==> config.mk <==
export PLATFORM = asap7
export DESIGN_NAME = write_full
export DESIGN_NICKNAME = d
export VERILOG_FILES = /design/src/rtl/write_full.sv
export SDC_FILE = /design/constraint.sdc
export NUM_CORES = 1
export LEC_CHECK = 0
export ABC_AREA = 0
export BUFFER_PORTS_ARGS = -buffer_cell BUFx2_ASAP7_75t_R
export CAP_MARGIN = 15
export CORE_MARGIN = 1
export CORE_UTILIZATION = 29
export CORNER = TC
export DETAILED_ROUTE_END_ITERATION = 8
export PLACE_DENSITY_LB_ADDON = 0.2
export SLEW_MARGIN = 20
export SYNTH_ARGS = -nofsm -noshare
export SYNTH_HDL_FRONTEND = slang
export SYNTH_SLANG_ARGS = --single-unit
export TNS_END_PERCENT = 100
==> constraint.sdc <==
# times in ps, capacitances in fF
create_clock -name wclk -period 400 [get_ports wclk]
set_input_delay 40 -clock wclk [delete_from_list [all_inputs] [get_ports wclk]]
set_output_delay 40 -clock wclk [all_outputs]
set_load 2 [all_outputs]
==> src/rtl/write_full.sv <==
// Write-domain half of the asynchronous FIFO: read-pointer synchronizer, binary/Gray
// write pointers, memory write port, full/almost-full flags, occupancy and sticky overflow.
module write_full #(
    parameter int ADDRESS_BITS = 4,
    parameter int AFULL_THRESH = 12
) (
    input  logic                    wclk,
    input  logic                    wrst,
    input  logic                    winc,
    input  logic                    wovf_clr,
    input  logic [ADDRESS_BITS:0]   wrptr_async,
    output logic                    wen,
    output logic [ADDRESS_BITS-1:0] waddr,
    output logic [ADDRESS_BITS:0]   wptr,
    output logic                    wfull,
    output logic                    walmost_full,
    output logic [ADDRESS_BITS:0]   wcount,
    output logic                    woverflow
);
    localparam int AB = ADDRESS_BITS;

    logic [AB:0] r_wq1;
    logic [AB:0] r_wq2;
    logic [AB:0] r_wbin;
    logic [AB:0] r_wptr;
    logic [AB:0] r_wcount;
    logic        r_wfull;
    logic        r_walmost_full;
    logic        r_woverflow;

    logic [AB:0] w_wq2_bin;
    logic [AB:0] w_wbinnext;
    logic [AB:0] w_wgraynext;
    logic [AB:0] w_diff;
    logic        w_winc_ok;
    logic        w_wfull_val;
    logic        w_afull_val;

    // Plain two-flop synchronizer: nothing may sit between the stages.
    always_ff @(posedge wclk or posedge wrst) begin
        if (wrst) begin
            r_wq1 <= '0;
            r_wq2 <= '0;
        end else begin
            // NOTE: non-blocking so r_wq2 captures the previous r_wq1, giving two real stages.
            r_wq1 <= wrptr_async;
            r_wq2 <= r_wq1;
        end
    end

    // Each binary bit is the XOR of all Gray bits from the MSB down to it.
    always_comb begin
        w_wq2_bin = '0;
        for (int i = 0; i <= AB; i++) begin
            w_wq2_bin[i] = ^(r_wq2 >> i);
        end
    end

    assign w_winc_ok   = winc & ~r_wfull;
    assign w_wbinnext  = r_wbin + {{AB{1'b0}}, w_winc_ok};
    assign w_wgraynext = (w_wbinnext >> 1) ^ w_wbinnext;
    // Full when the write pointer is exactly one lap ahead of the synced read pointer.
    assign w_wfull_val = (w_wgraynext == {~r_wq2[AB:AB-1], r_wq2[AB-2:0]});
    assign w_diff      = w_wbinnext - w_wq2_bin;
    assign w_afull_val = (w_diff >= (AB+1)'(AFULL_THRESH));

    always_ff @(posedge wclk or posedge wrst) begin
        if (wrst) begin
            r_wbin         <= '0;
            r_wptr         <= '0;
            r_wfull        <= 1'b0;
            r_walmost_full <= 1'b0;
            r_wcount       <= '0;
        end else begin
            r_wbin         <= w_wbinnext;
            r_wptr         <= w_wgraynext;
            r_wfull        <= w_wfull_val;
            r_walmost_full <= w_afull_val;
            r_wcount       <= w_diff;
        end
    end

    // A new overflow event takes priority over a clear in the same cycle.
    always_ff @(posedge wclk or posedge wrst) begin
        if (wrst) begin
            r_woverflow <= 1'b0;
        end else if (winc & r_wfull) begin
            r_woverflow <= 1'b1;
        end else if (wovf_clr) begin
            r_woverflow <= 1'b0;
        end
    end

    assign wen          = w_winc_ok;
    assign waddr        = r_wbin[AB-1:0];
    assign wptr         = r_wptr;
    assign wfull        = r_wfull;
    assign walmost_full = r_walmost_full;
    assign wcount       = r_wcount;
    assign woverflow    = r_woverflow;

endmodule

# == After elaboration in Yosys (flattened, before gate mapping) ==
# Index checks and enable logic that the tools add are counted.
# totals
wordCells,25
regBits,28
in_bits,9
out_inout_bits,18
# classes
n_reduce_logical,6
bitwise_logic,5
n_mux,2
add_sub_neg,2
eq_ne,1
magnitude_cmp,1
# ops
cell,count
$reduce_xor A5 Y1,5
$add A5 B1 Y5,1
$eq A5 B5 Y1,1
$ge A5 B4 Y1 const B,1
$sub A5 B5 Y5,1
$xor A4 B5 Y5,1
$and A1 B1 Y1,2
$mux W1,2
$not A2 Y2,1
$reduce_bool A2 Y1,1
$not A1 Y1,1

# == Longest topological paths before layout ==
# Gate-level depths: netlist of run 1.
# depth
word_depth,5
ltp_mapped,11

# == Worst setup path after synthesis of run 1 ==
# Ideal clock, no wire load.
# synth_path
path_kind,register -> register
startpoint,reg r_wq2[4]
endpoint,"reg r_walmost_full, in the netlist walmost_full"
n_path_buf,0
arrival_time_ps,409.9
stages_incl_launch_ff,12
t_required_ps,381.1
setup_slack_ps,-28.8
cell_sequence,DFFASRHQNx1 > XOR2x2 > XNOR2x2 > XOR2x2 > XNOR2x2 > OR2x2 > FAx1 > AO21x1 > OR3x1 > OA211x2 > XOR2x2 > AO21x2
# synth_between
elab_chain_len,3
word_cells_on_any_way,7
cone_classes,1 x add/sub; 1 x order compare; 5 x reduce/logical
# synth_lines
element,line_no,source
"start, declared",23,logic [AB:0] r_wq2;
"start signal, assigned",47,r_wq2 <= r_wq1;
$reduce_xor A5 Y1,55,w_wq2_bin[i] = ^(r_wq2 >> i);
$sub A5 B5 Y5 (*),64,assign w_diff = w_wbinnext - w_wq2_bin;
via w_diff[4],34,logic [AB:0] w_diff;
$ge A5 B4 Y1 (*),65,assign w_afull_val = (w_diff >= (AB+1)'(AFULL_THRESH));
via w_afull_val,37,logic w_afull_val;
"end signal, assigned",78,r_walmost_full <= w_afull_val;
"end, declared",28,logic r_walmost_full;
# The timed path passes the listed nets; every way through them passes the cells marked *.
# A chain may end at the register's enable or synchronous reset.

# == Worst setup path after layout of run 1 ==
# layout_path
startpoint,reg r_wq2[3]
endpoint,"reg r_walmost_full, in the netlist walmost_full"
# The elaborated chain is that of the path after synthesis.

==> results.ini, run 1 <==
[route]
dr_total_vias=1025
post_drt_via_cell_ratio=4.42
drc=0
drt-total-wl_um=277
ant_nets=0
drtIter0Drc=18
m3WireLength_um=149
wl_m2_um=91
wl_per_cell_um=1.19
wl_m4_um=26
detail_route.first_pass.iterations=2

[worst_setup_path]
max_stage_delay_ps=72
cp_common_cell=XOR2x2
r2r_end=walmost_full
crit_type=reg -> reg
worst_path_max_delay_cell=DFFASRHQNx1
r2r_cells=11
worstPathArrival_ps=462
endpoint_kind=flop
cp-start-kind=flop
crit_required_ps=435
rrSetupSlack_ps=-26
crit_fanout=3
crit_chain=XOR2x2 > XNOR2x2 > XOR2x2 > XNOR2x2 > OR2x2 > FAx1 > AO21x1 > OR3x1 > OA211x2 > XOR2x2 > AO21x2
regToRegStartpoint=r_wq2[3]

[sta]
slew-limit-headroom_pct=32.0
rsz0062_at_grt=true
drv_slew=0
hold_violations=0
skew_ps=7.11
timing.fmax_mhz=2340
layout_min_cycle_time_ps=426
fin_crit_sh_pct=107
setup_slack_ps=-26.5
worst_slew_pin_slew_ps=217
final-setup-viol-count=3

[place]
hpwlAfterDp_um=224
gp_congestion=0.482
pre_cts_ws_ps=-18.8
port_buffers=26

[die]
rows=28
die-height_um=9.84
dieArea_um2=96.8
io_pins=27
start_util_pct=30.3
fp.dieW_um=9.84
fp.coreArea_um2=58.8

[hold_path]
min_from=wovf_clr
hold_path_class=in -> reg
hold_path_end=woverflow
hold_depth=3

[layout]
diodes=0
synthToLayoutAreaGrowth_pct=36.1
multi_input_area_um2=6.23
nets=188
fill_cells=310
drive_gt1_share_pct=46.0
ff_latch_area_um2=10.2

[global_routing]
grt_pass1_wl_um=465
grt_pass1_vias=1097
overflow=0
grt_usage_pct=3.75
grt_max_degree=28

[synthesis]
synth_cell_types=25
yosysSeqAreaShare_pct=57.4
synthTopCellsByArea=DFFASRHQNx1 57%, XNOR2x2 11%, INVx1 6.1%
netlist_area_um2=17.8
synthFlopType=DFFASRHQNx1
syn_avg_cell_area_um2=0.173
synth_common_cells=27 x DFFASRHQNx1, 25 x INVx1, 12 x XNOR2x2, 6 x XOR2x2
synth_area_leader_cell=DFFASRHQNx1
ys_ff_latch=27
synthCells=103
async_flop_share_pct=100
post-synth-top-area-fraction_pct=57.4
yosysMostFrequentCell=DFFASRHQNx1
ys_warn_count=1

[clocking]
root_buffer=BUFx2
cts_resized=0
numCtsBuffers=3
cts_max_level=1
clock_path_buffers=2
cts_tree=built
path_clk_slew_ps=46
insertion_delay_ps=53
cts_sinks=27

[status]
violations=setup timing
status=complete, but fails checks

[power_and_ir_drop]
power.density_nw_per_um2=16300
max-vdd-ir-drop_mv=2.85
total_power_mw=0.395
power_leakage_nw=14.2

[run]
maxCapViolCount=0

## area by class of cell
type                            instances  share of cell area, %
Sequential cell                        27                   42.2
Timing Repair Buffer                   43                   13.3
Tap cell                               56                   6.73
Tie cell                               27                   4.87
Clock buffer                            4                   1.74
Inverter                               28                   5.47
Multi-Input combinational cell         47                   25.7
## routing by layer
layer | vias up | track usage, % | part of all wire [%]
M2 | 546 | 6.21 | 33
M3 | 47 | 8.58 | 54
M1 | 421 | - | -
M7 | - | 0 | 0
M4 | 11 | 2.04 | 9.4
M6 | 0 | 0 | 0
M5 | 0 | 1.30 | 3.2
## critical path, delay by kind of cell (launching register included)
family	cells	cell delay (ps)
adders and majority gates	1	30
DFF	1	72
xor gates and xnor gates	5	175
and+or+nand+nor	2	48
AOI/OAI and AO/OA	3	83
## layout by cell type, fill, tap and decap left out
master and count:
XOR2x2 6, INVx2 2, AND3x1 2, OR2x2 2
OA21x2 3, OR3x1 2, INVx1 25, AO22x1 1
AOI21x1 1, INVx6 1, TIEHIx1 27, XNOR2x1 1
AND4x2 1, AND2x2 2, OA211x2 2, AND5x1 2
AO21x1 1, BUFx2 39, BUFx3 7, DFFASRHQNx1 27
FAx1 2, OA31x2 1, NOR2x1 3, AO21x2 1
BUFx10 1, NAND2x2 1, OR4x1 1, XNOR2x2 12
## registers in the layout, indices dropped and copies added, names as in the netlist
| name | flops |
|---|---|
| wfull | 1 |
| r_wbin | 5 |
| wptr | 4 |
| walmost_full | 1 |
| r_wq2 | 5 |
| r_wq1 | 5 |
| wcount | 5 |
| woverflow | 1 |
## how the worst max path moves through the flow
stage / start / end / slack, ps / depth (start not counted)
after global placement: r_wq2[3] / walmost_full / -10 / 10
after detailed placement: r_wq2[3] / walmost_full / -19 / 10
final: r_wq2[3] / walmost_full / -26 / 11
after global routing: r_wq2[3] / walmost_full / -38 / 11
after CTS: r_wq2[3] / walmost_full / -27 / 11
after floorplan: r_wq2[4] / walmost_full / -29 / 11
## through the flow
| stage | hold slack, ps | TNS [ps] | utilization, % | cell area (um^2) | instances |
|---|---|---|---|---|---|
| 2_1_floorplan | 29.6 | -48.7 | - | 19.0 | 129 |
| 3_3_place_gp | 45.5 | -10.0 | 39.2 | 23.0 | 217 |
| 3_5_place_dp | 45.5 | -22.5 | 39.2 | 23.0 | 217 |
| 4_1_cts | 5.81 | -44.2 | 41.3 | 24.3 | 232 |
| 5_1_grt | 3.54 | -77.0 | 41.3 | 24.3 | 232 |
| 6_report | 7.08 | -42.3 | 41.3 | 24.3 | 232 |
## report_power, final
group	internal [mW]	total (mW)	switching (mW)
combinational	0.121	0.222	0.101
clock	0.0183	0.0413	0.0231
sequential	0.115	0.132	0.0165
total	0.255	0.395	0.141
## what timing repair did
action,in CTS,in global routing
pin swaps,0,0
hold endpoints to repair,5,0
endpoints found under the setup margin,3,3
hold buffers,10,0
setup buffers,1,0
## kinds of logic after synthesis
logic type	Yosys count	synth area share (%)
AOI/OAI and AO/OA	10	6.70
xor gates and xnor gates	19	17.2
adders and majority gates	2	2.29
buffers and inverters	28	7.44
DFF	27	57.4
other	1	0.245
and+or+nand+nor	16	8.75
Note: power is estimated with default switching activity, not from simulation.
==> run 2, diff against run 1 <==
--- a/config.mk
+++ b/config.mk
@@ -8,6 +8,8 @@
 export ABC_AREA = 0
 export BUFFER_PORTS_ARGS = -buffer_cell BUFx2_ASAP7_75t_R
 export CAP_MARGIN = 15
+export CELL_PAD_IN_SITES_DETAIL_PLACEMENT = 1
+export CELL_PAD_IN_SITES_GLOBAL_PLACEMENT = 2
 export CORE_MARGIN = 1
 export CORE_UTILIZATION = 29
 export CORNER = TC
==> run 2 against run 1 <==
  * The flow still finishes with violations (setup timing)
  * Largest cell class unchanged
  * Largest power group unchanged
  * Final cell count up 1.7%
  * Wire length up 12%
  * Critical endpoint unchanged
  * Sequential power about the same
  * Power down 0.81%
  * Worst setup slack better by 9.0 ps
  * Non-clock buffer count up 4
  * Sequential cell count unchanged
==> results.ini, run 2 (synthesized netlist as in run 1, its figures left out) <==
[worst_setup_path]
worst_path_max_delay_cell=DFFASRHQNx1
crit_fanout=3
cp_common_cell=XOR2x2
endpoint_kind=flop
cp-start-kind=flop
setup.worst_path.start=r_wq2[4]
critPathBufInv=0
crit_type=reg -> reg
crit_required_ps=440
regToRegStartpoint=r_wq2[4]
rrSetupSlack_ps=-17
cp_top_family=XOR/XNOR gates
worstPathArrival_ps=457
crit_chain=XOR2x2 > XNOR2x2 > XOR2x2 > XNOR2x2 > OR2x2 > FAx1 > AO21x1 > OR3x1 > OA211x2 > XOR2x2 > AO21x2
max_stage_delay_ps=71

[clocking]
cts_sinks=27
numCtsBuffers=3
root_buffer=BUFx2
path_clk_slew_ps=45
cts_tree=built
clock_path_buffers=2
cts_max_level=1
insertion_delay_ps=51
cts_resized=0

[sta]
setup_tns_ps=-19.5
layout_min_cycle_time_ps=417
whs_ps=4.80
fin_crit_sh_pct=104
slew-limit-headroom_pct=78.2
timing.fmax_mhz=2400
hold_violations=0
drv_slew=0
skew_ps=5.53
setup_slack_ps=-17.5
rsz0062_at_grt=true
worst_slew_pin_slew_ps=69.8
final-setup-viol-count=2

[layout]
nets=192
synthToLayoutAreaGrowth_pct=37.9
diodes=0
stdcell_count=236
layout_common_cells=41 x BUFx2, 27 x DFFASRHQNx1, 27 x TIEHIx1
drive_gt1_share_pct=47.2
final_common_cell=BUFx2

[die]
die-height_um=9.84
fp.dieW_um=9.84
dieArea_um2=96.8
fp.coreArea_um2=58.8
rows=28
start_util_pct=30.3
io_pins=27

[power_and_ir_drop]
max-vdd-ir-drop_mv=2.25
power.density_nw_per_um2=15900
power_leakage_nw=14.5

[route]
dr_total_vias=1088
drc=0
drtIter0Drc=14
post_drt_via_cell_ratio=4.61
ant_nets=0
drt-total-wl_um=311
wl_per_cell_um=1.32
detail_route.first_pass.iterations=2

[place]
port_buffers=26
dp.cells=216
gp_congestion=0.496
hpwlAfterDp_um=246

[status]
violations=setup timing
status=complete, but fails checks

[global_routing]
grt_pass1_wl_um=513
grt_usage_pct=4.22
overflow=0
grt_max_degree=28
grt_pass1_vias=1107

[run]
maxCapViolCount=0

[hold_path]
hold_path_class=in -> reg
min_from=wovf_clr

## run 2: cell types whose count changed in the layout (fill, tap and decap cells not counted), sizes merged
| cell | delta |
|---|---|
| BUF | +4 |
## run 2: report_power, final
group | internal, mW | leakage [nW] | switching (mW)
combinational | 0.123 | 9.43 | 0.104
clock | 0.0103 | 0.273 | 0.0231
sequential | 0.115 | 4.81 | 0.0167
## run 2: final cells by class
type / count / area (um^2)
fill: 380 / 34.2
sequential: 27 / 10.2
multi-input combinational: 47 / 6.23
timing repair buffer: 47 / 3.69
tap: 56 / 1.63
inverter: 28 / 1.33
tie: 27 / 1.18
clock buffer: 4 / 0.292
## run 2: timing repair
item / CTS / global route
hold buffers: 10 / 1
pin swaps: 7 / 1
setup buffers: 2 / 1
endpoints found under the setup margin: 3 / 3
hold endpoints to repair: 5 / 6
## run 2: path summary, 6_finish.rpt
| kind | to | cells after the start |
|---|---|---|
| max in group asynchronous | wptr[3] | 5 |
| max reg2reg | walmost_full | 11 |
| max | walmost_full | 11 |
| min in group asynchronous | r_wq1[3] | 3 |
| min | woverflow | 3 |
| min reg2reg | r_wq2[2] | 1 |
## run 2: metal layers
metal	wire length (um)	part of all wire [%]	global-route usage, %	vias up
M1	-	-	-	428
M2	107	34	7.51	607
M4	17	5.5	1.58	15
M6	0	0	0	0
M7	0	0	0	-
M5	16	5.1	2.39	0
M3	170	55	9.10	38
## run 2: stage by stage
stage,utilization (%),worst slack (ps),instance area (um^2),power [mW]
2_1_floorplan,-,-28.8,19.0,0.308
3_3_place_gp,39.0,-15.3,22.9,0.356
3_5_place_dp,39.0,-23.2,22.9,0.360
4_1_cts,41.0,-20.6,24.1,0.395
5_1_grt,41.8,-25.3,24.6,0.409
6_report,41.8,-17.5,24.6,0.392
## run 2: worst register-to-register path, stage delays in order (launching register included)
cell and delay [ps]:
DFFASRHQNx1 71, XOR2x2 42, XNOR2x2 37, XOR2x2 29, XNOR2x2 31, OR2x2 22, FAx1 30, AO21x1 31
OR3x1 28, OA211x2 36, XOR2x2 35, AO21x2 17
==> run 3, diff against run 2 <==
==> constraint.sdc (replaced) <==
# times in ps, capacitances in fF
create_clock -name wclk -period 340 [get_ports wclk]
set_input_delay 34 -clock wclk [delete_from_list [all_inputs] [get_ports wclk]]
set_output_delay 34 -clock wclk [all_outputs]
set_load 2 [all_outputs]
==> run 3 against run 2 <==
  * Clock skew shrank 0.055 ps
  * Sequential cell count is the same
  * Die area is the same
  * Register-to-register slack lost 62 ps
  * First-iteration DRC count grew 50%
  * Largest power group unchanged
  * Largest cell class unchanged
  * The flow still finishes with violations (setup timing)
  * Sequential power grew 17%
  * Critical path depth is the same
==> results.ini, run 3 (synthesized netlist as in run 1, its figures left out) <==
[layout]
nets=200
fill_cells=374
fin_util_pct=43.0
diodes=0
drive_gt1_share_pct=49.5
final_common_cell=BUFx2
synthToLayoutAreaGrowth_pct=41.6
layout_common_cells=43 x BUFx2, 27 x DFFASRHQNx1, 27 x TIEHIx1

[route]
drtIter0Drc=21
ant_nets=0
drt-total-wl_um=319
dr_total_vias=1088
wl_per_cell_um=1.31
drc=0
post_drt_via_cell_ratio=4.46
detail_route.first_pass.iterations=3

[clocking]
numCtsBuffers=3
root_buffer=BUFx2
clock_path_buffers=2
cts_max_level=1
path_clk_slew_ps=45
cts_tree=built
insertion_delay_ps=52
cts_resized=0
cts_sinks=27

[worst_setup_path]
worstPathArrival_ps=461
path_depth=11
cp-start-kind=flop
critPathBufInv=0
cp_top_family=XOR/XNOR gates
crit_chain=XOR2x2 > XNOR2x2 > XOR2x2 > XNOR2x2 > OR2x2 > FAx1 > AO21x1 > OR3x1 > OA211x2 > XOR2x2 > AO21x2
worst_path_max_delay_cell=DFFASRHQNx1
crit_type=reg -> reg
rrSetupSlack_ps=-79
max_stage_delay_ps=72
crit_required_ps=382
crit_fanout=3
endpoint_kind=flop
regToRegStartpoint=r_wq2[3]
cp_common_cell=XOR2x2
r2r_end=walmost_full
r2r_cells=11

[status]
status=complete, but fails checks
violations=setup timing

[die]
die-height_um=9.84
start_util_pct=30.3
fp.dieW_um=9.84
fp.coreArea_um2=58.8
io_pins=27
rows=28
dieArea_um2=96.8

[sta]
hold_violations=0
fin_crit_sh_pct=123
slew-limit-headroom_pct=77.4
setup_tns_ps=-232
skew_ps=5.47
timing.fmax_mhz=2390
final-setup-viol-count=5
worst_slew_pin_slew_ps=72.4
drv_slew=0
rsz0062_at_grt=true
layout_min_cycle_time_ps=419
setup_slack_ps=-79.3

[power_and_ir_drop]
power.density_nw_per_um2=18700
power_leakage_nw=15.3
total_power_mw=0.471
max-vdd-ir-drop_mv=2.50

[place]
pre_cts_ws_ps=-76.6
hpwlAfterDp_um=255
gp_congestion=0.501
port_buffers=26

[global_routing]
overflow=0
grt_usage_pct=4.40
grt_pass1_wl_um=540
grt_max_degree=28
grt_pass1_vias=1186

[hold_path]
hold_path_class=in -> async

[run]
maxCapViolCount=0

==> run 3: changes by cell type in the layout (fill, tap and decap cells not counted), sizes merged <==
cell,before,now
BUF,51,59
==> run 3: per-layer routing <==
metal	track usage (%)	vias up	routed length [um]
M7	0	-	0
M6	0	0	0
M5	1.73	0	12
M4	1.46	15	17
M3	10.1	45	182
M2	7.98	583	107
M1	-	445	-
==> run 3: area by class of cell <==
| type | instances | area (um^2) | share of cell area (%) |
|---|---|---|---|
| tie | 27 | 1.18 | 4.68 |
| timing repair buffer | 55 | 4.36 | 17.3 |
| clock buffer | 4 | 0.292 | 1.15 |
| tap | 56 | 1.63 | 6.47 |
| sequential | 27 | 10.2 | 40.5 |
| multi-input combinational | 47 | 6.23 | 24.7 |
| inverter | 28 | 1.33 | 5.25 |
==> run 3: timing repair <==
action                                  in CTS  in global routing
hold buffers                                12                  1
hold endpoints to repair                     6                  7
endpoints found under the setup margin       5                  5
setup buffers                                1                  1
pin swaps                                    0                  0
==> run 3: worst register-to-register path, delay by kind of cell (launching register included) <==
| kind | cells | stage delay (ps) |
|---|---|---|
| compound gates | 3 | 83 |
| flops | 1 | 72 |
| simple gates | 2 | 49 |
| fa+ha+maj | 1 | 30 |
| xor+xnor | 5 | 176 |
==> run 3: worst max-delay path by stage <==
stage             start           end  slack (ps)
3_5_place_dp   r_wq2[3]  walmost_full         -77
2_1_floorplan  r_wq2[4]  walmost_full         -89
4_1_cts        r_wq2[3]  walmost_full         -80
3_3_place_gp   r_wq2[3]  walmost_full         -70
6_report       r_wq2[3]  walmost_full         -79
5_1_grt        r_wq2[3]  walmost_full         -87
==> run 3: metrics by stage <==
step	hold WS, ps	std cells	area, um^2
2_1_floorplan	23.6	129	19.0
3_3_place_gp	39.5	223	23.5
3_5_place_dp	39.5	223	23.5
4_1_cts	5.76	240	24.8
5_1_grt	3.22	244	25.3
6_report	4.45	244	25.3
==> run 3: report_power, final <==
group          internal, mW  switching, mW
Sequential            0.135         0.0187
Combinational         0.153          0.124
Clock                0.0121         0.0286
